This design was run with modified .lib files in place of the original ASAP7 PDK's. Gate delays, capacitances and power were changed (see the excerpt below), so these are not the results of the original ASAP7. The PDK's .lef, .gds and wire RC files are unchanged.

==> src/rtl/pcie_dllp_pkg.sv <==
// -----------------------------------------------------------------------------
// pcie_dllp_pkg
// Shared definitions for the DLLP transmit path:
//   - DLLP type byte constants (Ack, Nak, InitFC1/InitFC2/UpdateFC for VC0)
//   - CRC-16 polynomial and seed used for DLLP protection
//   - transmit FSM state encoding
//   - crc16_step(): one bit of the serial CRC-16 update
// No ports (package).
// -----------------------------------------------------------------------------
package pcie_dllp_pkg;

  localparam logic [7:0] DLLP_ACK          = 8'h00;
  localparam logic [7:0] DLLP_NAK          = 8'h10;
  localparam logic [7:0] DLLP_INITFC1_P    = 8'h40;
  localparam logic [7:0] DLLP_INITFC1_NP   = 8'h50;
  localparam logic [7:0] DLLP_INITFC1_CPL  = 8'h60;
  localparam logic [7:0] DLLP_INITFC2_P    = 8'hC0;
  localparam logic [7:0] DLLP_INITFC2_NP   = 8'hD0;
  localparam logic [7:0] DLLP_INITFC2_CPL  = 8'hE0;
  localparam logic [7:0] DLLP_UPDATEFC_P   = 8'h80;
  localparam logic [7:0] DLLP_UPDATEFC_NP  = 8'h90;
  localparam logic [7:0] DLLP_UPDATEFC_CPL = 8'hA0;

  localparam logic [15:0] CRC_POLY = 16'h100B;
  localparam logic [15:0] CRC_SEED = 16'hFFFF;

  typedef enum logic [1:0] {
    ST_IDLE  = 2'd0,
    ST_BEAT0 = 2'd1,
    ST_BEAT1 = 2'd2
  } dllp_state_e;

  // Shift one input bit into the CRC register (MSB-out, polynomial feedback).
  function automatic logic [15:0] crc16_step(input logic [15:0] crc, input logic din);
    logic fb;
    fb = crc[15] ^ din;
    crc16_step = {crc[14:0], 1'b0} ^ (fb ? CRC_POLY : 16'h0000);
  endfunction

endpackage

==> src/rtl/pcie_dllp_tx_if.sv <==
// -----------------------------------------------------------------------------
// pcie_dllp_tx_if
// AXI-Stream style bus carrying DLLP beats from the data link layer to the PHY.
//   tdata/tkeep/tvalid/tlast/tuser : driven by the master (DLLP transmitter)
//   tready                         : driven by the slave (PHY)
// -----------------------------------------------------------------------------
interface pcie_dllp_tx_if #(
  parameter int DATA_WIDTH = 32,
  parameter int KEEP_WIDTH = DATA_WIDTH / 8,
  parameter int USER_WIDTH = 4
);

  logic [DATA_WIDTH-1:0] tdata;
  logic [KEEP_WIDTH-1:0] tkeep;
  logic                  tvalid;
  logic                  tlast;
  logic [USER_WIDTH-1:0] tuser;
  logic                  tready;

  modport master (output tdata, output tkeep, output tvalid, output tlast,
                  output tuser, input tready);
  modport slave  (input tdata, input tkeep, input tvalid, input tlast,
                  input tuser, output tready);

endinterface

==> src/rtl/pcie_dllp_crc16.sv <==
// -----------------------------------------------------------------------------
// pcie_dllp_crc16
// Combinational DLLP CRC-16 over the four DLLP bytes.
//   data_i [31:0] : DLLP bytes, byte0 in [7:0]; each byte enters bit 0 first
//   crc_o  [15:0] : CRC field as sent, byte4 in [7:0], byte5 in [15:8]
// -----------------------------------------------------------------------------
module pcie_dllp_crc16
  import pcie_dllp_pkg::*;
(
  input  logic [31:0] data_i,
  output logic [15:0] crc_o
);

  logic [15:0] crc_v;

  // Serial CRC unrolled over all 32 bits, then complemented and bit-reversed:
  // register bit 15 lands in byte4 bit 0 and register bit 0 in byte5 bit 7.
  always_comb begin
    crc_v = CRC_SEED;
    for (int i = 0; i < 32; i++) begin
      crc_v = crc16_step(crc_v, data_i[i]);
    end
    crc_o = 16'h0000;
    for (int j = 0; j < 16; j++) begin
      crc_o[j] = ~crc_v[15-j];
    end
  end

endmodule

==> src/rtl/pcie_dllp_tx.sv <==
// -----------------------------------------------------------------------------
// pcie_dllp_tx
// Schedules and transmits Ack, Nak and flow-control DLLPs as two-beat frames.
//   clk_i, rst_i          : clock, asynchronous active-high reset
//   phy_link_up_i         : launches allowed only while high
//   ack_req_i, nak_req_i  : one-cycle requests, ackd_seq_i captured with each
//   fc_valid_i/fc_ready_o : FC request handshake, fields fc_type/hdr/data_i
//   m_axis_dllp2phy       : beat0 = DLLP bytes 0..3, beat1 = CRC-16 (tlast)
// -----------------------------------------------------------------------------
module pcie_dllp_tx
  import pcie_dllp_pkg::*;
#(
  parameter int DATA_WIDTH = 32,
  parameter int KEEP_WIDTH = DATA_WIDTH / 8,
  parameter int USER_WIDTH = 4
) (
  input  logic          clk_i,
  input  logic          rst_i,
  input  logic          phy_link_up_i,
  input  logic          ack_req_i,
  input  logic          nak_req_i,
  input  logic [11:0]   ackd_seq_i,
  input  logic          fc_valid_i,
  output logic          fc_ready_o,
  input  logic [7:0]    fc_type_i,
  input  logic [7:0]    fc_hdr_i,
  input  logic [11:0]   fc_data_i,
  pcie_dllp_tx_if.master m_axis_dllp2phy
);

  localparam logic [USER_WIDTH-1:0] TUSER_DLLP = USER_WIDTH'(1);

  dllp_state_e           state_q, state_d;
  logic                  ack_pend_q, ack_pend_d;
  logic                  nak_pend_q, nak_pend_d;
  logic [11:0]           seq_q, seq_d;
  logic [15:0]           crc_q, crc_d;
  logic                  tvalid_q, tvalid_d;
  logic                  tlast_q, tlast_d;
  logic [DATA_WIDTH-1:0] tdata_q, tdata_d;
  logic [KEEP_WIDTH-1:0] tkeep_q, tkeep_d;
  logic [USER_WIDTH-1:0] tuser_q, tuser_d;

  logic                  launch_s, launch_nak_s, launch_ack_s, launch_fc_s;
  logic [31:0]           frame_s;
  logic [15:0]           crc_s;

  // Launch decision; Nak beats Ack beats FC.
  always_comb begin
    launch_s     = (state_q == ST_IDLE) && phy_link_up_i &&
                   (nak_pend_q || ack_pend_q || fc_valid_i);
    launch_nak_s = launch_s && nak_pend_q;
    launch_ack_s = launch_s && !nak_pend_q && ack_pend_q;
    launch_fc_s  = launch_s && !nak_pend_q && !ack_pend_q;
  end

  // DLLP bytes for whichever source would launch now (byte0 in [7:0]).
  always_comb begin
    if (nak_pend_q) begin
      frame_s = {seq_q[7:0], 4'h0, seq_q[11:8], 8'h00, DLLP_NAK};
    end else if (ack_pend_q) begin
      frame_s = {seq_q[7:0], 4'h0, seq_q[11:8], 8'h00, DLLP_ACK};
    end else begin
      frame_s = {fc_data_i[7:0], fc_hdr_i[1:0], 2'b00, fc_data_i[11:8],
                 2'b00, fc_hdr_i[7:2], fc_type_i};
    end
  end

  pcie_dllp_crc16 u_crc (
    .data_i (frame_s),
    .crc_o  (crc_s)
  );

  // Reset gating keeps the FC handshake quiet while the block is held in reset.
  assign fc_ready_o = launch_fc_s && !rst_i;

  // Pending flags: a request in the launch cycle of its own type re-arms the
  // flag after the clear, so it wins; link down drops everything pending.
  always_comb begin
    if (!phy_link_up_i) begin
      ack_pend_d = 1'b0;
      nak_pend_d = 1'b0;
    end else begin
      nak_pend_d = (nak_pend_q && !launch_nak_s) || nak_req_i;
      ack_pend_d = (ack_pend_q && !launch_nak_s && !launch_ack_s) || ack_req_i;
    end
    if (ack_req_i || nak_req_i) begin
      seq_d = ackd_seq_i;
    end else begin
      seq_d = seq_q;
    end
  end

  // Frame FSM and registered stream outputs.
  always_comb begin
    state_d  = state_q;
    crc_d    = crc_q;
    tvalid_d = tvalid_q;
    tlast_d  = tlast_q;
    tdata_d  = tdata_q;
    tkeep_d  = tkeep_q;
    tuser_d  = tuser_q;
    case (state_q)
      ST_IDLE: begin
        if (launch_s) begin
          state_d  = ST_BEAT0;
          crc_d    = crc_s;
          tvalid_d = 1'b1;
          tlast_d  = 1'b0;
          tdata_d  = DATA_WIDTH'(frame_s);
          tkeep_d  = KEEP_WIDTH'(4'hF);
          tuser_d  = TUSER_DLLP;
        end else begin
          state_d  = ST_IDLE;
        end
      end
      ST_BEAT0: begin
        if (m_axis_dllp2phy.tready) begin
          state_d  = ST_BEAT1;
          tdata_d  = DATA_WIDTH'({16'h0000, crc_q});
          tkeep_d  = KEEP_WIDTH'(4'h3);
          tlast_d  = 1'b1;
        end else begin
          state_d  = ST_BEAT0;
        end
      end
      ST_BEAT1: begin
        if (m_axis_dllp2phy.tready) begin
          state_d  = ST_IDLE;
          tvalid_d = 1'b0;
          tlast_d  = 1'b0;
          tdata_d  = '0;
          tkeep_d  = '0;
          tuser_d  = '0;
        end else begin
          state_d  = ST_BEAT1;
        end
      end
      default: begin
        state_d  = ST_IDLE;
        tvalid_d = 1'b0;
        tlast_d  = 1'b0;
        tdata_d  = '0;
        tkeep_d  = '0;
        tuser_d  = '0;
      end
    endcase
  end

  // State and output registers.
  always_ff @(posedge clk_i or posedge rst_i) begin
    if (rst_i) begin
      state_q    <= ST_IDLE;
      ack_pend_q <= 1'b0;
      nak_pend_q <= 1'b0;
      seq_q      <= 12'h000;
      crc_q      <= 16'h0000;
      tvalid_q   <= 1'b0;
      tlast_q    <= 1'b0;
      tdata_q    <= '0;
      tkeep_q    <= '0;
      tuser_q    <= '0;
    end else begin
      state_q    <= state_d;
      ack_pend_q <= ack_pend_d;
      nak_pend_q <= nak_pend_d;
      seq_q      <= seq_d;
      crc_q      <= crc_d;
      tvalid_q   <= tvalid_d;
      tlast_q    <= tlast_d;
      tdata_q    <= tdata_d;
      tkeep_q    <= tkeep_d;
      tuser_q    <= tuser_d;
    end
  end

  assign m_axis_dllp2phy.tdata  = tdata_q;
  assign m_axis_dllp2phy.tkeep  = tkeep_q;
  assign m_axis_dllp2phy.tvalid = tvalid_q;
  assign m_axis_dllp2phy.tlast  = tlast_q;
  assign m_axis_dllp2phy.tuser  = tuser_q;

endmodule
==> src/flat_wrapper.sv <==
// flat-port wrapper written by rule: the top's interface ports become plain ports
module pcie_dllp_tx_flat import pcie_dllp_pkg::*;
#(
  parameter int DATA_WIDTH = 32,
  parameter int KEEP_WIDTH = DATA_WIDTH / 8,
  parameter int USER_WIDTH = 4
)
  (clk_i, rst_i, phy_link_up_i, ack_req_i, nak_req_i, ackd_seq_i, fc_valid_i, fc_ready_o, fc_type_i, fc_hdr_i, fc_data_i, m_axis_dllp2phy_tdata, m_axis_dllp2phy_tkeep, m_axis_dllp2phy_tvalid, m_axis_dllp2phy_tlast, m_axis_dllp2phy_tuser, m_axis_dllp2phy_tready);
  pcie_dllp_tx_if #(.DATA_WIDTH(DATA_WIDTH), .KEEP_WIDTH(KEEP_WIDTH), .USER_WIDTH(USER_WIDTH)) m_axis_dllp2phy_i ();
  input  logic clk_i;
  input  logic rst_i;
  input  logic phy_link_up_i;
  input  logic ack_req_i;
  input  logic nak_req_i;
  input  logic [11:0] ackd_seq_i;
  input  logic fc_valid_i;
  output logic fc_ready_o;
  input  logic [7:0] fc_type_i;
  input  logic [7:0] fc_hdr_i;
  input  logic [11:0] fc_data_i;
  output wire logic [$bits(m_axis_dllp2phy_i.tdata)-1:0] m_axis_dllp2phy_tdata;
  output wire logic [$bits(m_axis_dllp2phy_i.tkeep)-1:0] m_axis_dllp2phy_tkeep;
  output wire logic [$bits(m_axis_dllp2phy_i.tvalid)-1:0] m_axis_dllp2phy_tvalid;
  output wire logic [$bits(m_axis_dllp2phy_i.tlast)-1:0] m_axis_dllp2phy_tlast;
  output wire logic [$bits(m_axis_dllp2phy_i.tuser)-1:0] m_axis_dllp2phy_tuser;
  input wire logic [$bits(m_axis_dllp2phy_i.tready)-1:0] m_axis_dllp2phy_tready;
  assign m_axis_dllp2phy_tdata = m_axis_dllp2phy_i.tdata;
  assign m_axis_dllp2phy_tkeep = m_axis_dllp2phy_i.tkeep;
  assign m_axis_dllp2phy_tvalid = m_axis_dllp2phy_i.tvalid;
  assign m_axis_dllp2phy_tlast = m_axis_dllp2phy_i.tlast;
  assign m_axis_dllp2phy_tuser = m_axis_dllp2phy_i.tuser;
  assign m_axis_dllp2phy_i.tready = m_axis_dllp2phy_tready;
  pcie_dllp_tx #(.DATA_WIDTH(DATA_WIDTH), .KEEP_WIDTH(KEEP_WIDTH), .USER_WIDTH(USER_WIDTH)) u_core (.clk_i(clk_i), .rst_i(rst_i), .phy_link_up_i(phy_link_up_i), .ack_req_i(ack_req_i), .nak_req_i(nak_req_i), .ackd_seq_i(ackd_seq_i), .fc_valid_i(fc_valid_i), .fc_ready_o(fc_ready_o), .fc_type_i(fc_type_i), .fc_hdr_i(fc_hdr_i), .fc_data_i(fc_data_i), .m_axis_dllp2phy(m_axis_dllp2phy_i));
endmodule
==> config.mk <==
export PLATFORM = asap7
export DESIGN_NAME = pcie_dllp_tx_flat
export DESIGN_NICKNAME = d
export VERILOG_FILES = /design/src/rtl/pcie_dllp_pkg.sv /design/src/rtl/pcie_dllp_tx_if.sv /design/src/rtl/pcie_dllp_crc16.sv /design/src/rtl/pcie_dllp_tx.sv /design/src/flat_wrapper.sv
export SDC_FILE = /design/constraint.sdc
export NUM_CORES = 1
export LEC_CHECK = 0
export ABC_CLOCK_PERIOD_IN_PS = 420
export BUFFER_PORTS_ARGS = -buffer_cell BUFx4_ASAP7_75t_R
export CAP_MARGIN = 20
export CELL_PAD_IN_SITES_DETAIL_PLACEMENT = 1
export CELL_PAD_IN_SITES_GLOBAL_PLACEMENT = 1
export CORE_MARGIN = 1
export CORE_UTILIZATION = 40
export CORNER = TC
export CTS_CLUSTER_DIAMETER = 20
export DETAILED_ROUTE_END_ITERATION = 8
export PLACE_DENSITY_LB_ADDON = 0.1
export RECOVER_POWER = 100
export REMOVE_ABC_BUFFERS = 1
export SETUP_SLACK_MARGIN = 30.0
export SYNTH_ARGS = -nofsm -noshare
export SYNTH_HDL_FRONTEND = slang
export SYNTH_SLANG_ARGS = --single-unit
export TC_NLDM_LIB_FILES = /design/modified/asap7sc7p5t_AO_RVT_TT_nldm_211120.lib /design/modified/asap7sc7p5t_INVBUF_RVT_TT_nldm_220122.lib /design/modified/asap7sc7p5t_OA_RVT_TT_nldm_211120.lib /design/modified/asap7sc7p5t_SIMPLE_RVT_TT_nldm_211120.lib /design/modified/asap7sc7p5t_SEQ_RVT_TT_nldm_220123.lib
==> constraint.sdc <==
# times in ps, capacitances in fF
create_clock -name clk_i -period 420 [get_ports clk_i]
set_input_delay 84 -clock clk_i [delete_from_list [all_inputs] [get_ports clk_i]]
set_output_delay 84 -clock clk_i [all_outputs]
set_load 3 [all_outputs]
==> asap7_excerpts/config.mk <==
# From asap7/config.mk (excerpt)
# The design's config.mk overrides what is set with ?=.
export DONT_USE_CELLS          = *x1p*_ASAP7* *xp*_ASAP7*
export DONT_USE_CELLS          += SDF* ICG*
export IO_PLACER_H             ?= M4
export IO_PLACER_V             ?= M5
export MIN_ROUTING_LAYER       ?= M2
export MIN_CLK_ROUTING_LAYER   ?= M4
export MAX_ROUTING_LAYER       ?= M7
==> asap7_excerpts/tech.lef <==
# From asap7/lef/asap7_tech_1x_201209.lef (excerpt)
LAYER M1
  TYPE ROUTING ;
  DIRECTION VERTICAL ;
  PITCH 0.036 ;
  WIDTH 0.018 ;
END M1
LAYER M2
  TYPE ROUTING ;
  DIRECTION HORIZONTAL ;
  WIDTH 0.018 ;
  PITCH 0.045 0.036 ;
END M2
LAYER M3
  TYPE ROUTING ;
  DIRECTION VERTICAL ;
  PITCH 0.036 ;
  WIDTH 0.018 ;
END M3
LAYER M4
  TYPE ROUTING ;
  DIRECTION HORIZONTAL ;
  PITCH 0.048 ;
  WIDTH 0.024 ;
END M4
LAYER M5
  TYPE ROUTING ;
  DIRECTION VERTICAL ;
  PITCH 0.048 ;
  WIDTH 0.024 ;
END M5
LAYER M6
  TYPE ROUTING ;
  DIRECTION HORIZONTAL ;
  PITCH 0.064 ;
  WIDTH 0.032 ;
END M6
LAYER M7
  TYPE ROUTING ;
  DIRECTION VERTICAL ;
  PITCH 0.064 ;
  WIDTH 0.032 ;
  TYPE ROUTING ;
  DIRECTION VERTICAL ;
END M7
# From asap7/lef/asap7sc7p5t_28_R_1x_220121a.lef (excerpt)
SITE asap7sc7p5t
  CLASS CORE ;
  SIZE 0.054 BY 0.270 ;
END asap7sc7p5t
==> asap7_excerpts/setRC.tcl <==
# From asap7/setRC.tcl (excerpt)
# Resistance in kohm and capacitance in fF, per um of wire. Final timing uses extracted values instead.
set_layer_rc -layer M2 -resistance 4.62311E-02 -capacitance 1.84542E-01
set_layer_rc -layer M3 -resistance 3.63251E-02 -capacitance 1.53955E-01
set_layer_rc -layer M4 -resistance 2.03083E-02 -capacitance 1.89434E-01
set_layer_rc -layer M5 -resistance 1.93005E-02 -capacitance 1.71593E-01
set_layer_rc -layer M6 -resistance 1.18619E-02 -capacitance 1.76146E-01
set_layer_rc -layer M7 -resistance 1.25311E-02 -capacitance 1.47030E-01
set_wire_rc -signal -resistance 3.23151E-02 -capacitance 1.73323E-01
set_wire_rc -clock -resistance 5.13971E-02 -capacitance 1.44549E-01
==> asap7_excerpts/modified/cells.lib <==
/* modified .lib: these are not the original PDK's values */
/* Excerpt of the modified library that the flow read. Cells: for some kinds of gate, the type with
   the most instances after synthesis (run 1). Some cells of the worst setup path after layout (run
   1) are included. Some of that path's arcs have their delay table, with only the index points near
   the path's slews and loads. Where several tables fit an arc's edges, the slowest sets its delay;
   tables that set no delay on this path are left out. Further tables are examples, with their first
   few index points only. Units and nominal conditions, the same in each file, are given once.
   Everything else is left out. */
/* /design/modified/asap7sc7p5t_AO_RVT_TT_nldm_211120.lib (modified) */
library (asap7sc7p5t_AO_RVT_TT_nldm_211120) {
  delay_model : table_lookup;
  capacitive_load_unit (1,ff);
  leakage_power_unit : "1pW";
  time_unit : "1ps";
  voltage_unit : "1V";
  input_threshold_pct_fall : 50;
  input_threshold_pct_rise : 50;
  nom_voltage : 0.7;
  output_threshold_pct_fall : 50;
  output_threshold_pct_rise : 50;
  slew_lower_threshold_pct_fall : 10;
  slew_lower_threshold_pct_rise : 10;
  slew_upper_threshold_pct_fall : 90;
  slew_upper_threshold_pct_rise : 90;
  lu_table_template (delay_template_7x7_x1) {
    variable_1 : input_net_transition;
    variable_2 : total_output_net_capacitance;
  }
  cell (AO21x1_ASAP7_75t_R) {
    area : 0.08748;
    leakage_power () {
      value : 140.746;
    }
    pin (Y) {
      direction : output;
      function : "(A1 * A2) + (B)";
    }
    pin (A1) {
      direction : input;
      capacitance : 0.633868;
      rise_capacitance : 0.633868;
      fall_capacitance : 0.624126;
    }
    pin (A2) {
      direction : input;
      capacitance : 0.649823;
      rise_capacitance : 0.649823;
      fall_capacitance : 0.649355;
    }
    pin (B) {
      direction : input;
      capacitance : 0.65064;
      rise_capacitance : 0.643541;
      fall_capacitance : 0.65064;
    }
  }
  cell (AO21x2_ASAP7_75t_R) {
    area : 0.10206;
    pin (Y) {
      direction : output;
      function : "(A1 * A2) + (B)";
      timing () {
        related_pin : "A2";
        timing_sense : positive_unate;
        timing_type : combinational;
        cell_rise (delay_template_7x7_x1) {
          index_1 ("10, 20");
          index_2 ("1.44, 2.88");
          values ( \
            "16.8267, 19.6446", \
            "19.1536, 22.0138" \
          );
        }
      }
    }
    pin (A1) {
      direction : input;
      capacitance : 0.634226;
      rise_capacitance : 0.634226;
      fall_capacitance : 0.625593;
    }
    pin (A2) {
      direction : input;
      capacitance : 0.651852;
      rise_capacitance : 0.651852;
      fall_capacitance : 0.651394;
    }
    pin (B) {
      direction : input;
      capacitance : 0.652588;
      rise_capacitance : 0.644335;
      fall_capacitance : 0.652588;
    }
  }
}
/* /design/modified/asap7sc7p5t_INVBUF_RVT_TT_nldm_220122.lib (modified) */
library (asap7sc7p5t_INVBUF_RVT_TT_nldm_211120) {
  lu_table_template (delay_template_7x7_x1) {
    variable_1 : input_net_transition;
    variable_2 : total_output_net_capacitance;
  }
  power_lut_template (power_template_7x7_x1) {
    variable_1 : input_transition_time;
    variable_2 : total_output_net_capacitance;
  }
  cell (BUFx2_ASAP7_75t_R) {
    area : 0.0729;
    leakage_power () {
      value : 155.526;
    }
    pin (Y) {
      direction : output;
      function : "A";
      timing () {
        related_pin : "A";
        timing_sense : positive_unate;
        timing_type : combinational;
        cell_rise (delay_template_7x7_x1) {
          index_1 ("40, 80");
          index_2 ("11.52, 23.04");
          values ( \
            "26.7723, 39.3224", \
            "30.9271, 43.5068" \
          );
        }
      }
      internal_power () {
        related_pin : "A";
        rise_power (power_template_7x7_x1) {
          index_1 ("5, 10, 20");
          index_2 ("1.44, 2.88, 5.76");
          values ( \
            "0.130345, 0.136578, 0.142207", \
            "0.127611, 0.133327, 0.139701", \
            "0.121921, 0.12557, 0.129662" \
          );
        }
      }
    }
    pin (A) {
      direction : input;
      capacitance : 0.406052;
      rise_capacitance : 0.406052;
      fall_capacitance : 0.406015;
    }
  }
  cell (INVx1_ASAP7_75t_R) {
    area : 0.04374;
    leakage_power () {
      value : 32.23;
    }
    pin (Y) {
      direction : output;
      function : "!A";
      timing () {
        related_pin : "A";
        timing_sense : negative_unate;
        timing_type : combinational;
        cell_rise (delay_template_7x7_x1) {
          index_1 ("5, 10");
          index_2 ("0.72, 1.44");
          values ( \
            "3.31543, 4.7238", \
            "4.17569, 5.57563" \
          );
        }
      }
    }
    pin (A) {
      direction : input;
      capacitance : 0.613729;
      rise_capacitance : 0.613729;
      fall_capacitance : 0.613451;
    }
  }
}
/* /design/modified/asap7sc7p5t_OA_RVT_TT_nldm_211120.lib (modified) */
library (asap7sc7p5t_OA_RVT_TT_nldm_211120) {
  lu_table_template (delay_template_7x7_x1) {
    variable_1 : input_net_transition;
    variable_2 : total_output_net_capacitance;
  }
  cell (OA21x2_ASAP7_75t_R) {
    area : 0.10206;
    leakage_power () {
      value : 101.359;
    }
    pin (Y) {
      direction : output;
      function : "(A1 * B) + (A2 * B)";
      timing () {
        related_pin : "A1";
        timing_sense : positive_unate;
        timing_type : combinational;
        cell_rise (delay_template_7x7_x1) {
          index_1 ("5, 10, 20");
          index_2 ("1.44, 2.88, 5.76");
          values ( \
            "12.4106, 14.5805, 18.3467", \
            "13.3054, 15.4739, 19.2354", \
            "15.2532, 17.3887, 21.1568" \
          );
        }
      }
    }
    pin (A1) {
      direction : input;
      capacitance : 0.42156;
      rise_capacitance : 0.41583;
      fall_capacitance : 0.42156;
    }
    pin (A2) {
      direction : input;
      capacitance : 0.444517;
      rise_capacitance : 0.443782;
      fall_capacitance : 0.444517;
    }
    pin (B) {
      direction : input;
      capacitance : 0.435217;
      rise_capacitance : 0.435217;
      fall_capacitance : 0.429484;
    }
  }
}
/* /design/modified/asap7sc7p5t_SIMPLE_RVT_TT_nldm_211120.lib (modified) */
library (asap7sc7p5t_SIMPLE_RVT_TT_nldm_211120) {
  lu_table_template (delay_template_7x7_x1) {
    variable_1 : input_net_transition;
    variable_2 : total_output_net_capacitance;
  }
  power_lut_template (power_template_7x7_x1) {
    variable_1 : input_transition_time;
    variable_2 : total_output_net_capacitance;
  }
  cell (AND2x2_ASAP7_75t_R) {
    area : 0.08748;
    leakage_power () {
      value : 100.357;
    }
    pin (Y) {
      direction : output;
      function : "(A * B)";
      timing () {
        related_pin : "A";
        timing_sense : positive_unate;
        timing_type : combinational;
        cell_rise (delay_template_7x7_x1) {
          index_1 ("5, 10, 20");
          index_2 ("1.44, 2.88, 5.76");
          values ( \
            "15.8935, 18.8242, 23.9161", \
            "16.8842, 19.8061, 24.9176", \
            "18.7724, 21.6893, 26.7878" \
          );
        }
      }
    }
    pin (A) {
      direction : input;
      capacitance : 0.555825;
      rise_capacitance : 0.555825;
      fall_capacitance : 0.540618;
    }
    pin (B) {
      direction : input;
      capacitance : 0.60527;
      rise_capacitance : 0.604929;
      fall_capacitance : 0.60527;
    }
  }
  cell (NAND2x1_ASAP7_75t_R) {
    area : 0.08748;
    leakage_power () {
      value : 65.6896;
    }
    pin (Y) {
      direction : output;
      function : "(!A) + (!B)";
      timing () {
        related_pin : "A";
        timing_sense : negative_unate;
        timing_type : combinational;
        cell_rise (delay_template_7x7_x1) {
          index_1 ("40, 80");
          index_2 ("5.76, 11.52");
          values ( \
            "34.1028, 51.7113", \
            "45.5106, 63.669" \
          );
        }
      }
    }
    pin (A) {
      direction : input;
      capacitance : 1.00999;
      rise_capacitance : 1.00999;
      fall_capacitance : 0.97305;
    }
    pin (B) {
      direction : input;
      capacitance : 1.01014;
      rise_capacitance : 1.00862;
      fall_capacitance : 1.01014;
    }
  }
  cell (NOR2x1_ASAP7_75t_R) {
    area : 0.08748;
    leakage_power () {
      value : 53.3408;
    }
    pin (Y) {
      direction : output;
      function : "(!A * !B)";
      timing () {
        related_pin : "B";
        timing_sense : negative_unate;
        timing_type : combinational;
        cell_fall (delay_template_7x7_x1) {
          index_1 ("40, 80");
          index_2 ("0.72, 1.44");
          values ( \
            "13.9033, 17.8127", \
            "18.3714, 23.6241" \
          );
        }
      }
    }
    pin (A) {
      direction : input;
      capacitance : 0.89121;
      rise_capacitance : 0.857731;
      fall_capacitance : 0.89121;
    }
    pin (B) {
      direction : input;
      capacitance : 0.90529;
      rise_capacitance : 0.90529;
      fall_capacitance : 0.903092;
    }
  }
  cell (OR2x2_ASAP7_75t_R) {
    area : 0.08748;
    leakage_power () {
      value : 85.606;
    }
    pin (Y) {
      direction : output;
      function : "(A) + (B)";
      timing () {
        related_pin : "A";
        timing_sense : positive_unate;
        timing_type : combinational;
        cell_rise (delay_template_7x7_x1) {
          index_1 ("5, 10");
          index_2 ("1.44, 2.88, 5.76");
          values ( \
            "15.3259, 18.1204, 23.1196", \
            "16.7872, 19.595, 24.5964" \
          );
        }
      }
    }
    pin (A) {
      direction : input;
      capacitance : 0.385105;
      rise_capacitance : 0.376548;
      fall_capacitance : 0.385105;
    }
    pin (B) {
      direction : input;
      capacitance : 0.395781;
      rise_capacitance : 0.395781;
      fall_capacitance : 0.394865;
    }
  }
  cell (TIEHIx1_ASAP7_75t_R) {
    area : 0.04374;
    leakage_power () {
      value : 0.68393;
    }
    pin (H) {
      direction : output;
      function : "1";
    }
  }
  cell (XNOR2x2_ASAP7_75t_R) {
    area : 0.16038;
    leakage_power () {
      value : 146.653;
    }
    pin (Y) {
      direction : output;
      function : "(A * B) + (!A * !B)";
      internal_power () {
        related_pin : "B";
        when : "!A";
        rise_power (power_template_7x7_x1) {
          index_1 ("5, 10");
          index_2 ("1.44, 2.88, 5.76");
          values ( \
            "0.421134, 0.427875, 0.434499", \
            "0.41773, 0.424191, 0.430572" \
          );
        }
      }
    }
    pin (A) {
      direction : input;
      capacitance : 0.933749;
      rise_capacitance : 0.929657;
      fall_capacitance : 0.933749;
    }
    pin (B) {
      direction : input;
      capacitance : 0.902734;
      rise_capacitance : 0.902734;
      fall_capacitance : 0.802339;
    }
  }
  cell (XOR2x2_ASAP7_75t_R) {
    area : 0.16038;
    pin (Y) {
      direction : output;
      function : "(A * !B) + (!A * B)";
      timing () {
        related_pin : "A";
        timing_sense : negative_unate;
        timing_type : combinational;
        when : "B";
        cell_rise (delay_template_7x7_x1) {
          index_1 ("10, 20, 40");
          index_2 ("1.44, 2.88, 5.76");
          values ( \
            "25.0106, 27.8262, 32.6521", \
            "27.42, 30.2056, 35.0232", \
            "31.2543, 34.0677, 38.8888" \
          );
        }
      }
    }
    pin (A) {
      direction : input;
      capacitance : 0.884004;
      rise_capacitance : 0.805581;
      fall_capacitance : 0.884004;
    }
    pin (B) {
      direction : input;
      capacitance : 0.93315;
      rise_capacitance : 0.93315;
      fall_capacitance : 0.925764;
    }
  }
}
/* /design/modified/asap7sc7p5t_SEQ_RVT_TT_nldm_220123.lib (modified) */
library (asap7sc7p5t_SEQ_RVT_TT_nldm_220123) {
  lu_table_template (delay_template_7x7) {
    variable_1 : input_net_transition;
    variable_2 : total_output_net_capacitance;
  }
  power_lut_template (passive_power_template_7x1) {
    variable_1 : input_transition_time;
  }
  cell (DFFASRHQNx1_ASAP7_75t_R) {
    area : 0.37908;
    leakage_power () {
      value : 178.904;
    }
    pin (QN) {
      direction : output;
      function : "IQN";
      timing () {
        related_pin : "CLK";
        timing_sense : non_unate;
        timing_type : rising_edge;
        cell_fall (delay_template_7x7) {
          index_1 ("5, 10, 20");
          index_2 ("5.76, 11.52, 23.04");
          values ( \
            "61.2904, 77.7176, 107.188", \
            "62.6046, 79.0354, 108.503", \
            "65.1607, 81.5928, 111.061" \
          );
        }
      }
    }
    pin (CLK) {
      direction : input;
      capacitance : 0.416609;
      rise_capacitance : 0.416609;
      fall_capacitance : 0.414986;
      internal_power () {
        when : "(!D * !RESETN * !SETN * !QN)";
        rise_power (passive_power_template_7x1) {
          index_1 ("5, 10, 20");
          values ( \
            "0.18691, 0.184876, 0.18146" \
          );
        }
      }
    }
    pin (D) {
      direction : input;
      capacitance : 0.505511;
      rise_capacitance : 0.505511;
      fall_capacitance : 0.50288;
    }
    pin (RESETN) {
      direction : input;
      capacitance : 0.665811;
      rise_capacitance : 0.665811;
      fall_capacitance : 0.663592;
    }
    pin (SETN) {
      direction : input;
      capacitance : 0.971505;
      rise_capacitance : 0.969516;
      fall_capacitance : 0.971505;
    }
    ff (IQN,IQNN) {
      clear : "!SETN";
      clocked_on : "CLK";
      next_state : "!D";
      preset : "!RESETN";
    }
  }
}
The following results are with the modified .lib, not the original.
## Word level (Yosys, flattened, before mapping)

Index checks and enable logic that the tools add are counted.

- Mux-type cells: 56
- Reduce and logical (&&, ||, !) cells: 24
- Equal/unequal tests: 5
- Bitwise logic cells: 80

Operator list:

| operator | number |
|---|---|
| $xor 16x13->16 | 31 |
| $mux 13 | 32 |
| $mux 32 | 5 |
| $pmux 32 s3 | 1 |
| $xor 1x1->1 | 31 |
| $pmux 4 s3 | 2 |
| $not 1->1 | 17 |
| $mux 4 | 4 |
| $not 12->15 | 1 |
| $logic_and 1x1->1 | 10 |
| $mux 1 | 7 |
| $pmux 1 s3 | 2 |
| $pmux 2 s3 | 1 |
| $reduce_and 3->1 | 2 |
| $logic_not 1->1 | 5 |
| $logic_or 1x1->1 | 5 |
| $mux 2 | 2 |
| $ne 2x2->1 const B | 2 |
| $eq 2x1->1 const B | 1 |
| $eq 2x2->1 const B | 1 |
| $logic_not 2->1 | 1 |
| $ne 2x1->1 const B | 1 |
| $reduce_and 2->1 | 1 |

- Output and inout bits: 43
- Input bits: 47
- Register bits after elaboration: 74

## Depth between registers and ports, before layout

Gate-level depths: netlist (run 1).

- Word-level depth: 98
- Gate-level depth with buffers: 13

## Hierarchy

From an unflattened synthesis (run 1), not the netlist that was laid out.

- Cells, all modules: 531
- Area, all modules: 75.758 um^2

Modules (own cells, without submodules):

| module | times used | sequential area each (um^2) | cells an instance | area each (um^2) |
|---|---|---|---|---|
| pcie_dllp_tx | 1 | 25.019 | 413 | 56.614 |
| pcie_dllp_crc16 | 1 | 0.000 | 118 | 19.144 |

## Least setup slack after synthesis (run 1)

OpenSTA, ideal clock, no wires.

- Path kind: input-to-reg
- From: in fc_type_i[0]
- To: reg u_core.crc_q[12]
- Required time: 406.0 ps
- Library setup time: 14.0 ps
- Stages: 12
- Path buffers: 1
- Setup slack: 75.1 ps
- Arrival: 330.9 ps
- Path through: BUFx3 > XOR2x1 > XOR2x1 > XNOR2x1 > OA21x2 > XOR2x2 > XNOR2x1 > XNOR2x2 > XNOR2x2 > XNOR2x1 > XNOR2x1 > AO21x2

- Longest elaborated chain between the ends: 50
- Elaborated cells on any way between the ends: 70
- Those cells by class: 20 x mux; 50 x bitwise

Ends and longest elaborated chain:

| item | line | source |
|---|---|---|
| from (decl) | flat_wrapper.sv:18 | `input logic [7:0] fc_type_i;` |
| $mux 32 (*) | pcie_dllp_tx.sv:61 | `end else if (ack_pend_q) begin` |
| $mux 32 (*) | pcie_dllp_tx.sv:59 | `if (nak_pend_q) begin` |
| $mux 13 (*) | pcie_dllp_pkg.sv:37 | `crc16_step = {crc[14:0], 1'b0} ^ (fb ? CRC_POLY : 16'h0000);` |
| $not 12->15 (no line) | -- |  |
| $xor 16x13->16 (*) (3 in a row) | pcie_dllp_pkg.sv:37 |  |
| $xor 1x1->1 | pcie_dllp_pkg.sv:36 | `fb = crc[15] ^ din;` |
| $mux 13 | pcie_dllp_pkg.sv:37 |  |
| $xor 16x13->16 (*) (4 in a row) | pcie_dllp_pkg.sv:37 |  |
| [20 not listed] | -- |  |
| $xor 16x13->16 (*) (4 in a row) | pcie_dllp_pkg.sv:37 |  |
| $xor 1x1->1 | pcie_dllp_pkg.sv:36 |  |
| $mux 13 | pcie_dllp_pkg.sv:37 |  |
| $xor 16x13->16 (*) (4 in a row) | pcie_dllp_pkg.sv:37 |  |
| $xor 1x1->1 | pcie_dllp_pkg.sv:36 |  |
| $mux 13 | pcie_dllp_pkg.sv:37 |  |
| $xor 16x13->16 (*) (4 in a row) | pcie_dllp_pkg.sv:37 |  |
| $not 1->1 (*) | pcie_dllp_crc16.sv:25 | `crc_o[j] = ~crc_v[15-j];` |
| to (signal assigned) | pcie_dllp_tx.sv:168 | `crc_q <= crc_d;` |
| to (decl) | pcie_dllp_tx.sv:37 | `logic [15:0] crc_q, crc_d;` |

Mark *: on every way between the ends. The rest lies on a longest branch, timed or not.
A chain may end at the register's enable or synchronous reset.

## Worst setup path in the final report (run 1)

- From: reg u_core.nak_pend_q
- To: reg u_core.crc_q[12]

- Longest elaborated chain between the ends: 49
- Elaborated cells on any way between the ends: 95
- Those cells by class: 30 x mux; 61 x bitwise; 4 x reduce/logical

Ends and longest elaborated chain:

| item | line | source |
|---|---|---|
| from (decl) | pcie_dllp_tx.sv:35 | `logic nak_pend_q, nak_pend_d;` |
| from (signal assigned) | pcie_dllp_tx.sv:166 | `nak_pend_q <= nak_pend_d;` |
| $mux 32 | pcie_dllp_tx.sv:59 |  |
| $xor 1x1->1 / $mux 13 (equally long branches) | pcie_dllp_pkg.sv:36, pcie_dllp_pkg.sv:37 |  |
| $mux 13 / $not 12->15 (equally long branches) | -- |  |
| $xor 16x13->16 (3 in a row) | pcie_dllp_pkg.sv:37 |  |
| $xor 16x13->16 / $xor 1x1->1 (equally long branches) | pcie_dllp_pkg.sv:37, pcie_dllp_pkg.sv:36 |  |
| $xor 1x1->1 / $mux 13 (equally long branches) | pcie_dllp_pkg.sv:36, pcie_dllp_pkg.sv:37 |  |
| $mux 13 / $xor 16x13->16 (equally long branches) | pcie_dllp_pkg.sv:37 |  |
| $xor 16x13->16 (3 in a row) | pcie_dllp_pkg.sv:37 |  |
| [25 not listed] | -- |  |
| $xor 1x1->1 / $mux 13 (equally long branches) | pcie_dllp_pkg.sv:36, pcie_dllp_pkg.sv:37 |  |
| $mux 13 / $xor 16x13->16 (equally long branches) | pcie_dllp_pkg.sv:37 |  |
| $xor 16x13->16 (3 in a row) | pcie_dllp_pkg.sv:37 |  |
| $xor 16x13->16 / $xor 1x1->1 (equally long branches) | pcie_dllp_pkg.sv:37, pcie_dllp_pkg.sv:36 |  |
| $xor 1x1->1 / $mux 13 (equally long branches) | pcie_dllp_pkg.sv:36, pcie_dllp_pkg.sv:37 |  |
| $mux 13 / $xor 16x13->16 (equally long branches) | pcie_dllp_pkg.sv:37 |  |
| $xor 16x13->16 (3 in a row) | pcie_dllp_pkg.sv:37 |  |
| $not 1->1 | pcie_dllp_crc16.sv:25 |  |

Several ways; a longest one is shown, not always the timed one.

## The excerpt's cells in the synthesized netlist (run 1)

Cells by type:

| library cell | number | area of all instances (um^2) |
|---|---|---|
| DFFASRHQNx1 | 66 | 25.019 |
| XNOR2x2 | 62 | 9.944 |
| INVx1 | 55 | 2.406 |
| BUFx2 | 51 | 3.718 |
| AO21x1 | 42 | 3.674 |
| NOR2x1 | 32 | 2.799 |
| OA21x2 | 27 | 2.756 |
| XOR2x2 | 20 | 3.208 |
| NAND2x1 | 17 | 1.487 |
| AND2x2 | 13 | 1.137 |
| OR2x2 | 3 | 0.262 |
| AO21x2 | 1 | 0.102 |
| TIEHIx1 | 1 | 0.044 |
| other types (15) | 80 | 11.533 |
| total | 470 | 68.089 |

## Cell delays on the worst setup path of the routed design (run 1)

Extracted parasitics: loads include the wires, and delays are computed at the effective capacitance, not at the whole load.

- Path kind: reg-to-reg
- Launch clock arrival: 30.9 ps

Arc by arc:

| library cell | timing arc | edges | wire delay to the input (ps) | input transition (ps) | fanout | output load (fF) | arc delay (ps) | output arrival (ps) |
|---|---|---|---|---|---|---|---|---|
| DFFASRHQNx1 | CLK -> QN | rise -> fall | 0.0 | 10.5 | 8 | 6.49 | 64.5 | 95.4 |
| NAND2x1 | A -> Y | fall -> rise | 0.5 | 48.0 | 7 | 7.47 | 41.3 | 137.2 |
| BUFx2 | A -> Y | rise -> rise | 0.7 | 61.2 | 17 | 14.87 | 30.9 | 168.8 |
| NOR2x1 | B -> Y | rise -> fall | 1.6 | 41.6 | 1 | 0.74 | 14.2 | 184.6 |
| AO21x1 | B -> Y | fall -> fall | 0.1 | 13.9 | 2 | 2.13 | 22.0 | 206.6 |
| XOR2x2 | A -> Y | fall -> rise | 0.2 | 15.4 | 1 | 1.04 | 25.5 | 232.3 |
| XNOR2x2 | B -> Y | rise -> fall | 0.1 | 8.1 | 1 | 1.08 | 25.2 | 257.7 |
| XNOR2x2 | B -> Y | fall -> rise | 0.1 | 7.9 | 1 | 1.93 | 22.3 | 280.0 |
| XNOR2x1 | B -> Y | rise -> rise | 0.2 | 10.9 | 4 | 4.04 | 21.2 | 301.4 |
| XNOR2x2 | A -> Y | rise -> fall | 0.6 | 32.6 | 4 | 5.03 | 36.5 | 338.5 |
| XNOR2x1 | B -> Y | fall -> rise | 0.3 | 18.6 | 1 | 1.48 | 12.5 | 351.3 |
| XNOR2x1 | B -> Y | rise -> rise | 0.1 | 16.2 | 1 | 0.72 | 16.2 | 367.6 |
| AO21x2 | A2 -> Y | rise -> rise | 0.1 | 12.5 | 1 | 0.56 | 15.7 | 383.3 |

- Arrival: 383.4 ps
- Required time: 438.6 ps
- Setup slack: 55.2 ps

The following results are with the modified .lib, not the original.
==> run metrics, run 1 <==
number of port buffers=84; DP HPWL=~1.1 mm; commonest non-fill, non-tap cell in the layout=BUFx4; PwrDens=between 15000 and 20000 nW/um^2; grt total ovfl=0; n_diodes=0; Reg power frac=0.168; Synth area leader=DFFASRHQNx1; Synth Instances=470; postcts setup bufs=0; Seq/Total Area, Yosys=0.367; outcome=finished clean; ANT nets after route=0; busiest grt layer=M2; vias per cell=between 6 and 7; GRT M4 Usage=0.0285; nets=629; Tcrit/Tclk final=0.869; M2 global-route usage=0.167; Die Area=between 200 and 250 sq um; Worst EP required=around 440 ps; Switching Fraction=0.421; post-synthesis instance area=roughly 68 sq um; WL per Instance=2.02 um; Clock Tree Root=BUFx4; Placed Cells=667; Setup crit end kind=register; Num CTS Buffers=9; drt pass-1 iters=4; Sink Count=66; Synth Register Bits=66; Internal Power=0.836 mW; # fillers=around 1100; share of post-route cells with drive strength above 1=0.404; GR Layer Usage M3=0.154; clk slew on worst S/H paths=about 11 ps; MaxCap Viol Count=0; Final Instance Count excl. Fillers=a little under 700; setup TNS=0 ps; Hold Path Class=reg -> reg; clock group share of total power=0.073; relative slew slack=0.473; worst vdd ir=approximately 5700 uV; most frequent cells in the layout=95 x BUFx4, 66 x DFFASRHQNx1, 66 x TIEHIx1, 62 x XNOR2x2, 55 x INVx1; Max Buffers Root-to-Sink=2; Final setup viols=0; post-place setup slack=about 59 ps; Sw Pwr=roughly 0.61 mW; Post-CTS Resized=0; H-tree depth=3; Synth area leaders=DFFASRHQNx1 37%, XNOR2x2 15%, XNOR2x1 6.7%; synthesized area per cell=roughly 0.14 sq um; Die H=roughly 15 um; RSZ-0062 raised after global routing=no; total track usage=0.0769; Ys Warns=1; count of final hold-check violations=0; Slew Limit Fails=0; Starting Density=0.404; Worst Path Max Fanout=17; first-pass GRT wire length=2.16 mm; leak pwr=~42 nW; Fmax achieved=2740 MHz; vias in the first global route=a little over 4000; row count=between 40 and 50; synth unique cells=28; Total Routed Length=between 1 and 1.5 mm; Core Region=between 150 and 200 sq um; cts hold-fix bufs=0; post-synth top area share=0.367; Critical Path Source Type=register; drt initial violations=~140; Setup WS post-layout=about 55 ps; vias after detailed routing=4218; logic gate share of total power=0.758; Layout area overhead=17.6%; Clock Latency Late Sink=around 32 ps; crit path DAT=383 ps; Die Wd=around 15 um; WS Path Type=reg -> reg; GPL Wtd Cong=0.575; io pins=90; CTS tree=built; Residual DRC=0; largest net degree at the start of global routing=between 60 and 70; Final Skew=just under 2 ps; post-layout min period=365 ps; actual slew at the worst max-slew pin=169 ps
## power groups by stage
stage	clock network (mW)	logic, mW	registers (mW)
after floorplan	0	0.936	0.239
after global placement	0	1.10	0.245
after detailed placement	0	1.11	0.246
after CTS	0.109	1.11	0.244
after global routing	0.116	1.15	0.248
final	0.106	1.09	0.243
## layout make-up
class,count,area [sq um],share of cell area
Multi-Input combinational cell,291,36.2,0.453
Sequential cell,66,25.0,0.313
Timing Repair Buffer,88,8.88,0.111
Tie cell,71,3.11,0.0388
Tap cell,96,2.80,0.0350
Inverter,55,2.41,0.0301
Clock buffer,14,1.47,0.0184
Clock inverter,2,0.117,0.00146
## routing by layer
| layer | up-vias | routed length (um) |
|---|---|---|
| M5 | 0 | 58 |
| M6 | 0 | 0 |
| M1 | 1567 | - |
| M7 | - | 0 |
| M2 | 2392 | 534 |
| M3 | 200 | 678 |
| M4 | 59 | 112 |
## flip-flops by register name, summed over array words and instances, names as in the netlist
register	count
u_core.m_axis_dllp2phy.tdata	30
u_core.crc_q	16
u_core.seq_q	12
u_core.m_axis_dllp2phy.tkeep	2
u_core.state_q	2
u_core.ack_pend_q	1
u_core.m_axis_dllp2phy.tlast	1
u_core.m_axis_dllp2phy.tuser	1
u_core.nak_pend_q	1
## cells in the mapped netlist
| cell | instances |
|---|---|
| NAND2x2 | 2 |
| OA21x2 | 27 |
| AO21x1 | 42 |
| OR3x1 | 2 |
| OR2x2 | 3 |
| XOR2x2 | 20 |
| AO221x1 | 12 |
| OAI21x1 | 4 |
| AO21x2 | 1 |
| DFFASRHQNx1 | 66 |
| INVx1 | 55 |
| BUFx3 | 3 |
| AO32x1 | 4 |
| NOR2x2 | 1 |
| AOI21x1 | 2 |
| TIEHIx1 | 1 |
| NAND2x1 | 17 |
| TIELOx1 | 1 |
| NOR2x1 | 32 |
| XNOR2x2 | 62 |
| OA211x2 | 5 |
| BUFx6f | 2 |
| BUFx2 | 51 |
| XOR2x1 | 4 |
| OAI22x1 | 9 |
| AND3x1 | 3 |
| AND2x2 | 13 |
| XNOR2x1 | 26 |
## through the flow
step / util / cell area [sq um] / power (mW) / hold slack, ps
after floorplan: - / 66.8 / 1.17 / 37.6
after global placement: 0.466 / 78.6 / 1.35 / 38.9
after detailed placement: 0.466 / 78.6 / 1.35 / 39.0
after CTS: 0.475 / 80.1 / 1.46 / 39.4
after global routing: 0.475 / 80.0 / 1.51 / 39.5
final: 0.475 / 80.0 / 1.44 / 39.1
## critical path, cell delays in order, from the launching register on
cell	delay, ps
DFFASRHQNx1	65
NAND2x1	41
BUFx2	31
NOR2x1	14
AO21x1	22
XOR2x2	26
XNOR2x2	25
XNOR2x2	22
XNOR2x1	21
XNOR2x2	36
XNOR2x1	12
XNOR2x1	16
AO21x2	16
## final timing paths
check                             startpoint                          endpoint  slack [ps]  depth (start not counted)
setup / recovery           u_core.nak_pend_q                  u_core.crc_q[12]          55                         12
hold / removal              u_core.crc_q[15]  u_core.m_axis_dllp2phy.tdata[15]          39                          1
setup reg to reg           u_core.nak_pend_q                  u_core.crc_q[12]          55                         12
hold reg to reg             u_core.crc_q[15]  u_core.m_axis_dllp2phy.tdata[15]          39                          1
max in group asynchronous              rst_i                   u_core.crc_q[4]         287                          3
min in group asynchronous              rst_i                   u_core.seq_q[5]          90                          3
## kinds of logic after synthesis
logic type,count (synthesis),share of synthesized area
AOI/OAI and AO/OA,106,0.167
other,2,0.00128
DFF,66,0.367
and+or+nand+nor,73,0.0964
xor gates and xnor gates,112,0.270
buffers and inverters,111,0.0981
Note: power is estimated with default switching activity, not from simulation.
==> inputs of run 2 (changes only) <==
- CORE_ASPECT_RATIO: not set -> 1.4
- SYNTH_HIERARCHICAL: not set -> 1
- SYNTH_MINIMUM_KEEP_SIZE: not set -> 0
The following results are with the modified .lib, not the original.
==> run 2 against run 1 <==
  * Setup slack worse by 11 ps
  * Synthesized cell count is 13% higher
  * Global-route usage increased by 0.096 points
  * Clock skew grew 0.78 ps
  * Via count is 8.1% higher
  * Register-to-register slack got worse by 11 ps
  * Routed wire length up 9.6%
  * Highest routed layer unchanged
==> run metrics, run 2 <==
Sink Count=66 (unchanged); actual slew at the worst max-slew pin=210 ps (was 169 ps); n_diodes=0 (unchanged); MaxCap Viol Count=0 (unchanged); Compound-Gate Fraction of Synth Area=0.148 (was 0.167); R2R Path Start=u_core/nak_pend_q (was u_core.nak_pend_q); total track usage=0.0779 (was 0.0769); row count=60 (was 48); Final setup viols=0 (unchanged); Simple-Gate Fraction of Synth Area=0.163 (was 0.0964); Fmax achieved=2660 MHz (was 2740 MHz); post-layout min period=376 ps (was 365 ps); Seq/Total Area, Yosys=0.330 (was 0.367); Synth Instances=531 (was 470); FF-to-FF End=u_core/crc_q[12] (was u_core.crc_q[12]); Worst Path Max Fanout=30 (was 17); Die Wd=13.6 um (was 15.0 um); Setup crit end kind=register (unchanged); Critical Path End=u_core/crc_q[12] (was u_core.crc_q[12]); grt total ovfl=0 (unchanged); share of post-route cells with drive strength above 1=0.467 (was 0.404); Starting Density=0.405 (was 0.404); io pins=90 (unchanged); count of final hold-check violations=0 (unchanged); drt initial violations=48 (was 141); Clock Latency Late Sink=33 ps (was 32 ps); synthesized area per cell=0.143 sq um (was 0.145 sq um); Num CTS Buffers=9 (unchanged); most frequent cells after synthesis=85 x XNOR2x2, 66 x DFFASRHQNx1, 51 x BUFx2 (was 66 x DFFASRHQNx1, 62 x XNOR2x2, 55 x INVx1); synth unique cells=32 (was 28); crit path DAT=394 ps (was 383 ps); Die Area=249 sq um (was 226 sq um); Finished Core Util=0.465 (was 0.475); Final Skew=2.75 ps (was 1.97 ps); vias in the first global route=4684 (was 4159); Clock Tree Root=BUFx4 (unchanged); vias after detailed routing=4560 (was 4218); Die H=18.3 um (was 15.0 um); post-synthesis instance area=75.8 sq um (was 68.1 sq um); Hold Path Class=reg -> reg (unchanged); largest net degree at the start of global routing=49 (was 67); Post-synth ARST share=1.00 (unchanged); Ys Warns=34 (was 1); first-pass GRT wire length=2.43 mm (was 2.16 mm); ANT nets after route=0 (unchanged); commonest non-fill, non-tap cell in the layout=BUFx4 (unchanged); vias per cell=5.97 (was 6.18); Post-CTS Resized=0 (unchanged); Critical Path Source Type=register (unchanged); Adder-Cell Fraction of Synth Area=0.00173 (was 0); CP Launch Point=u_core/nak_pend_q (was u_core.nak_pend_q); Placed Area=85.7 sq um (was 78.6 sq um); WHS=38.6 ps (was 39.1 ps); number of port buffers=84 (unchanged); Total Routed Length=1.52 mm (was 1.38 mm); Core Region=187 sq um (was 169 sq um); clk slew on worst S/H paths=12 ps (was 11 ps); Worst EP required=439 ps (about the same); postcts setup bufs=0 (unchanged); outcome=finished clean (unchanged); R2R Setup Slk=44 ps (was 55 ps); Tcrit/Tclk final=0.894 (was 0.869); H-tree depth=3 (unchanged); worst r2r path cells=14 (was 12); RSZ-0062 raised after global routing=no (unchanged); DP HPWL=1.19 mm (was 1.09 mm); Residual DRC=0 (unchanged); WS Path Type=reg -> reg (unchanged); XOR/XNOR Fraction of Synth Area=0.249 (was 0.270); CTS tree=built (unchanged); nets=686 (was 629); ys flop type=DFFASRHQNx1 (unchanged); most frequent cell after synthesis=XNOR2x2 (was DFFASRHQNx1); Synth Register Bits=66 (unchanged); setup TNS=0 ps (unchanged); GPL Wtd Cong=0.573 (was 0.575); drt pass-1 iters=3 (was 4); Synth area leader=DFFASRHQNx1 (unchanged); most frequent cells in the layout=94 x BUFx4, 85 x XNOR2x2, 66 x DFFASRHQNx1, 66 x TIEHIx1 (was 95 x BUFx4, 66 x DFFASRHQNx1, 66 x TIEHIx1, 62 x XNOR2x2, 55 x INVx1); Max Buffers Root-to-Sink=2 (unchanged); post-synth top area share=0.330 (was 0.367); max reg flops=30 (unchanged); Synth area leaders=DFFASRHQNx1 33%, XNOR2x2 18%, BUFx2 4.9% (was DFFASRHQNx1 37%, XNOR2x2 15%, XNOR2x1 6.7%); Slew Limit Fails=0 (unchanged); WL per Instance=1.98 um (was 2.02 um); cts hold-fix bufs=0 (unchanged); Layout area overhead=14.8% (was 17.6%); main combinational cell family by area after synthesis=XOR/XNOR gates (unchanged); relative slew slack=0.343 (was 0.473); Design Area, Final=87.0 sq um (was 80.0 sq um)
run 2: cell families (layout without fill, tap and decap cells):
kind of cell / Yosys count / count (layout)
AOI/OAI and AO/OA: 111 / 111
xor gates and xnor gates: 116 / 116
adders and majority gates: 1 / 1
buffers and inverters: 112 / 152
DFF: 66 / 66
other: 2 / 75
and+or+nand+nor: 123 / 123
run 2: metal layers:
metal,part of all wire,GRT usage,wire (um)
M4,0.047,0.0227,71
M5,0.030,0.0213,45
M2,0.37,0.158,560
M7,0,0,0
M3,0.55,0.175,840
M6,0,0,0
run 2: area by class of cell:
type	instances	area (sq um)
repair buffers	94	9.37
clock buffers	11	1.14
fillers	1222	100
inverters	42	1.84
well taps	120	3.50
flip-flops and latches	66	25.0
tie cells	75	3.28
clock inverters	5	0.350
multi-input cells	351	42.5
run 2: how the worst min path moves through the flow:
stage | start | endpoint | slack, ps | depth (start not counted)
floorplan | u_core/m_axis_dllp2phy.tdata[4] | u_core/m_axis_dllp2phy.tdata[4] | 38 | 1
finish | u_core/m_axis_dllp2phy.tkeep[2] | u_core/m_axis_dllp2phy.tkeep[2] | 39 | 1
CTS | u_core/m_axis_dllp2phy.tkeep[2] | u_core/m_axis_dllp2phy.tkeep[2] | 39 | 1
global placement | u_core/m_axis_dllp2phy.tkeep[2] | u_core/m_axis_dllp2phy.tkeep[2] | 39 | 1
detailed placement | u_core/m_axis_dllp2phy.tkeep[2] | u_core/m_axis_dllp2phy.tkeep[2] | 39 | 1
global route | u_core/m_axis_dllp2phy.tdata[15] | u_core/m_axis_dllp2phy.tdata[15] | 41 | 1
run 2: worst max-delay path, cell delays in order (launching register included):
cell and delay (ps):
DFFASRHQNx1 44, BUFx2 16, NAND2x1 30, BUFx2 33
NAND2x1 12, OA21x2 12, XNOR2x2 21, XNOR2x2 28
XNOR2x1 22, XOR2x2 33, XNOR2x2 32, XNOR2x2 27
XNOR2x1 18, XNOR2x1 16, OA21x2 12
run 2: through the flow:
| step | instances | worst slack (ps) |
|---|---|---|
| after floorplan | 534 | -43.4 |
| after global placement | 748 | 40.7 |
| after detailed placement | 748 | 36.1 |
| after CTS | 764 | 62.1 |
| after global routing | 764 | 29.2 |
| final | 764 | 44.4 |
Power of run 2 is left out: the tool's default activity adds up to more than one toggle a clock period on the data nets, which glitch-free logic cannot reach.
==> inputs of run 3 (changes only) <==
- BUFFER_PORTS_ARGS: -buffer_cell BUFx4_ASAP7_75t_R -> -buffer_cell BUFx2_ASAP7_75t_R
The following results are with the modified .lib, not the original.
==> run 3 against run 2 <==
  * First-iteration DRC count up 88%
  * Global-route usage about the same
  * Flip-flop and latch count unchanged
  * Die area unchanged
  * Non-clock buffer count unchanged
==> run metrics, run 3 (same netlist as run 2, synthesis figures left out) <==
Hold Path Class=reg -> reg (unchanged); Die Area=249 sq um (unchanged); Num CTS Buffers=9 (unchanged); post-layout min period=381 ps (was 376 ps); drt initial violations=90 (was 48); n_diodes=0 (unchanged); Sink Count=66 (unchanged); Final Instance Count excl. Fillers=764 (unchanged); Slew Limit Fails=0 (unchanged); vias per cell=6.05 (was 5.97); drt pass-1 iters=2 (was 3); CP max stage delay=44 ps (about the same); total track usage=0.0780 (was 0.0779); Layout area overhead=11.2% (was 14.8%); RSZ-0062 raised after global routing=no (unchanged); row count=60 (unchanged); Clock Tree Root=BUFx4 (unchanged); WL per Instance=2.01 um (was 1.98 um); Total Routed Length=1.54 mm (was 1.52 mm); grt total ovfl=0 (unchanged); H-tree depth=3 (unchanged); outcome=finished clean (unchanged); Tcrit/Tclk final=0.907 (was 0.894); Worst EP required=438 ps (was 439 ps); MaxCap Viol Count=0 (unchanged); Max Buffers Root-to-Sink=2 (unchanged); CP max stage cell=AND3x1 (was DFFASRHQNx1); WS Path Type=reg -> reg (unchanged); # fillers=1225 (was 1222); relative slew slack=0.341 (was 0.343); count of final hold-check violations=0 (unchanged); ANT nets after route=0 (unchanged); first-pass GRT wire length=2.39 mm (was 2.43 mm); commonest non-fill, non-tap cell in the layout=BUFx2 (was BUFx4); vias after detailed routing=4619 (was 4560); Starting Density=0.405 (unchanged); number of port buffers=84 (unchanged); Residual DRC=0 (unchanged); postcts setup bufs=0 (unchanged); cts hold-fix bufs=0 (unchanged); actual slew at the worst max-slew pin=211 ps (was 210 ps); clk slew on worst S/H paths=13 ps (was 12 ps); Final Skew=2.51 ps (was 2.75 ps); io pins=90 (unchanged); max reg flops=30 (unchanged); GPL Wtd Cong=0.563 (was 0.573); Die Wd=13.6 um (unchanged); Critical Path Source Type=register (unchanged); Fmax achieved=2630 MHz (was 2660 MHz); Die H=18.3 um (unchanged); Post-CTS Resized=0 (unchanged); Clock Latency Late Sink=33 ps (about the same); Final setup viols=0 (unchanged); Core Region=187 sq um (unchanged); share of post-route cells with drive strength above 1=0.463 (was 0.467); largest net degree at the start of global routing=63 (was 49); cell-by-cell trace of the critical path=BUFx2, AND3x1, XNOR2x1, XNOR2x1, XNOR2x2, XNOR2x1, XOR2x2, XNOR2x1, XNOR2x2, XNOR2x1, XOR2x2, OA21x2 (was BUFx2, NAND2x1, BUFx2, NAND2x1, OA21x2, XNOR2x2, XNOR2x2, XNOR2x1, XOR2x2, XNOR2x2, XNOR2x2, XNOR2x1, XNOR2x1, OA21x2); most frequent CP cell=XNOR2x1 (was XNOR2x2); DP HPWL=1.18 mm (was 1.19 mm); Worst Path Max Fanout=13 (was 30); CTS tree=built (unchanged); Placed Cells=748 (unchanged); crit path DAT=399 ps (was 394 ps); nets=686 (unchanged); vias in the first global route=4679 (was 4684); Setup crit end kind=register (unchanged); most frequent cells in the layout=89 x BUFx2, 85 x XNOR2x2, 66 x DFFASRHQNx1, 66 x TIEHIx1 (was 94 x BUFx4, 85 x XNOR2x2, 66 x DFFASRHQNx1, 66 x TIEHIx1)
[run 3: cell count changes in the layout (fill, tap and decap cells not counted)]
| cell | delta |
|---|---|
| BUFx2 | +84 |
| BUFx6f | +1 |
| AND3x1 | +3 |
| BUFx4 | -84 |
| AND3x4 | -3 |
| BUFx3 | -1 |
[run 3: metal layers]
layer  part of all wire  wire length [um]  global-route usage
M7                    0                 0                   0
M6                    0                 0                   0
M3                 0.54               838               0.174
M4                0.052                80              0.0232
M5                0.036                56              0.0260
M2                 0.37               564               0.154
[run 3: worst max-delay path: cells and delay by family, from the launching register on]
kind	cells	cell delay (ps)
xor gates and xnor gates	9	238
and+or+nand+nor	1	44
buffers and inverters	1	26
DFF	1	42
AOI/OAI and AO/OA	1	11
[run 3: final cells by class]
| cell class | instances | area, sq um | area share |
|---|---|---|---|
| Tap cell | 120 | 3.50 | 0.0415 |
| Timing Repair Buffer | 94 | 6.98 | 0.0829 |
| Sequential cell | 66 | 25.0 | 0.297 |
| Multi-Input combinational cell | 351 | 42.1 | 0.500 |
| Tie cell | 75 | 3.28 | 0.0389 |
| Clock buffer | 11 | 1.14 | 0.0135 |
| Inverter | 42 | 1.84 | 0.0218 |
| Clock inverter | 5 | 0.350 | 0.00415 |
[run 3: through the flow]
stage,hold slack (ps),setup TNS (ps),worst slack [ps],utilization,area (sq um)
3_3_place_gp,39.2,0,43.2,0.445,83.3
2_1_floorplan,37.7,-559,-43.4,-,72.7
5_1_grt,40.5,0,28.1,0.450,84.2
6_report,38.8,0,39.1,0.450,84.2
3_5_place_dp,39.5,0,39.9,0.445,83.3
4_1_cts,39.3,0,62.0,0.453,84.8
[run 3: worst paths after layout]
kind                                                 start                               end  slack [ps]  cells past startpoint
setup / recovery                         u_core/ack_pend_q                  u_core/crc_q[11]          39                     12
hold / removal             u_core/m_axis_dllp2phy.tkeep[2]   u_core/m_axis_dllp2phy.tkeep[2]          39                      1
setup reg to reg                         u_core/ack_pend_q                  u_core/crc_q[11]          39                     12
hold reg to reg            u_core/m_axis_dllp2phy.tkeep[2]   u_core/m_axis_dllp2phy.tkeep[2]          39                      1
max in group asynchronous                            rst_i                  u_core/crc_q[12]         262                      3
min in group asynchronous                            rst_i  u_core/m_axis_dllp2phy.tdata[18]          71                      2
Power of run 3 is left out for the same reason.
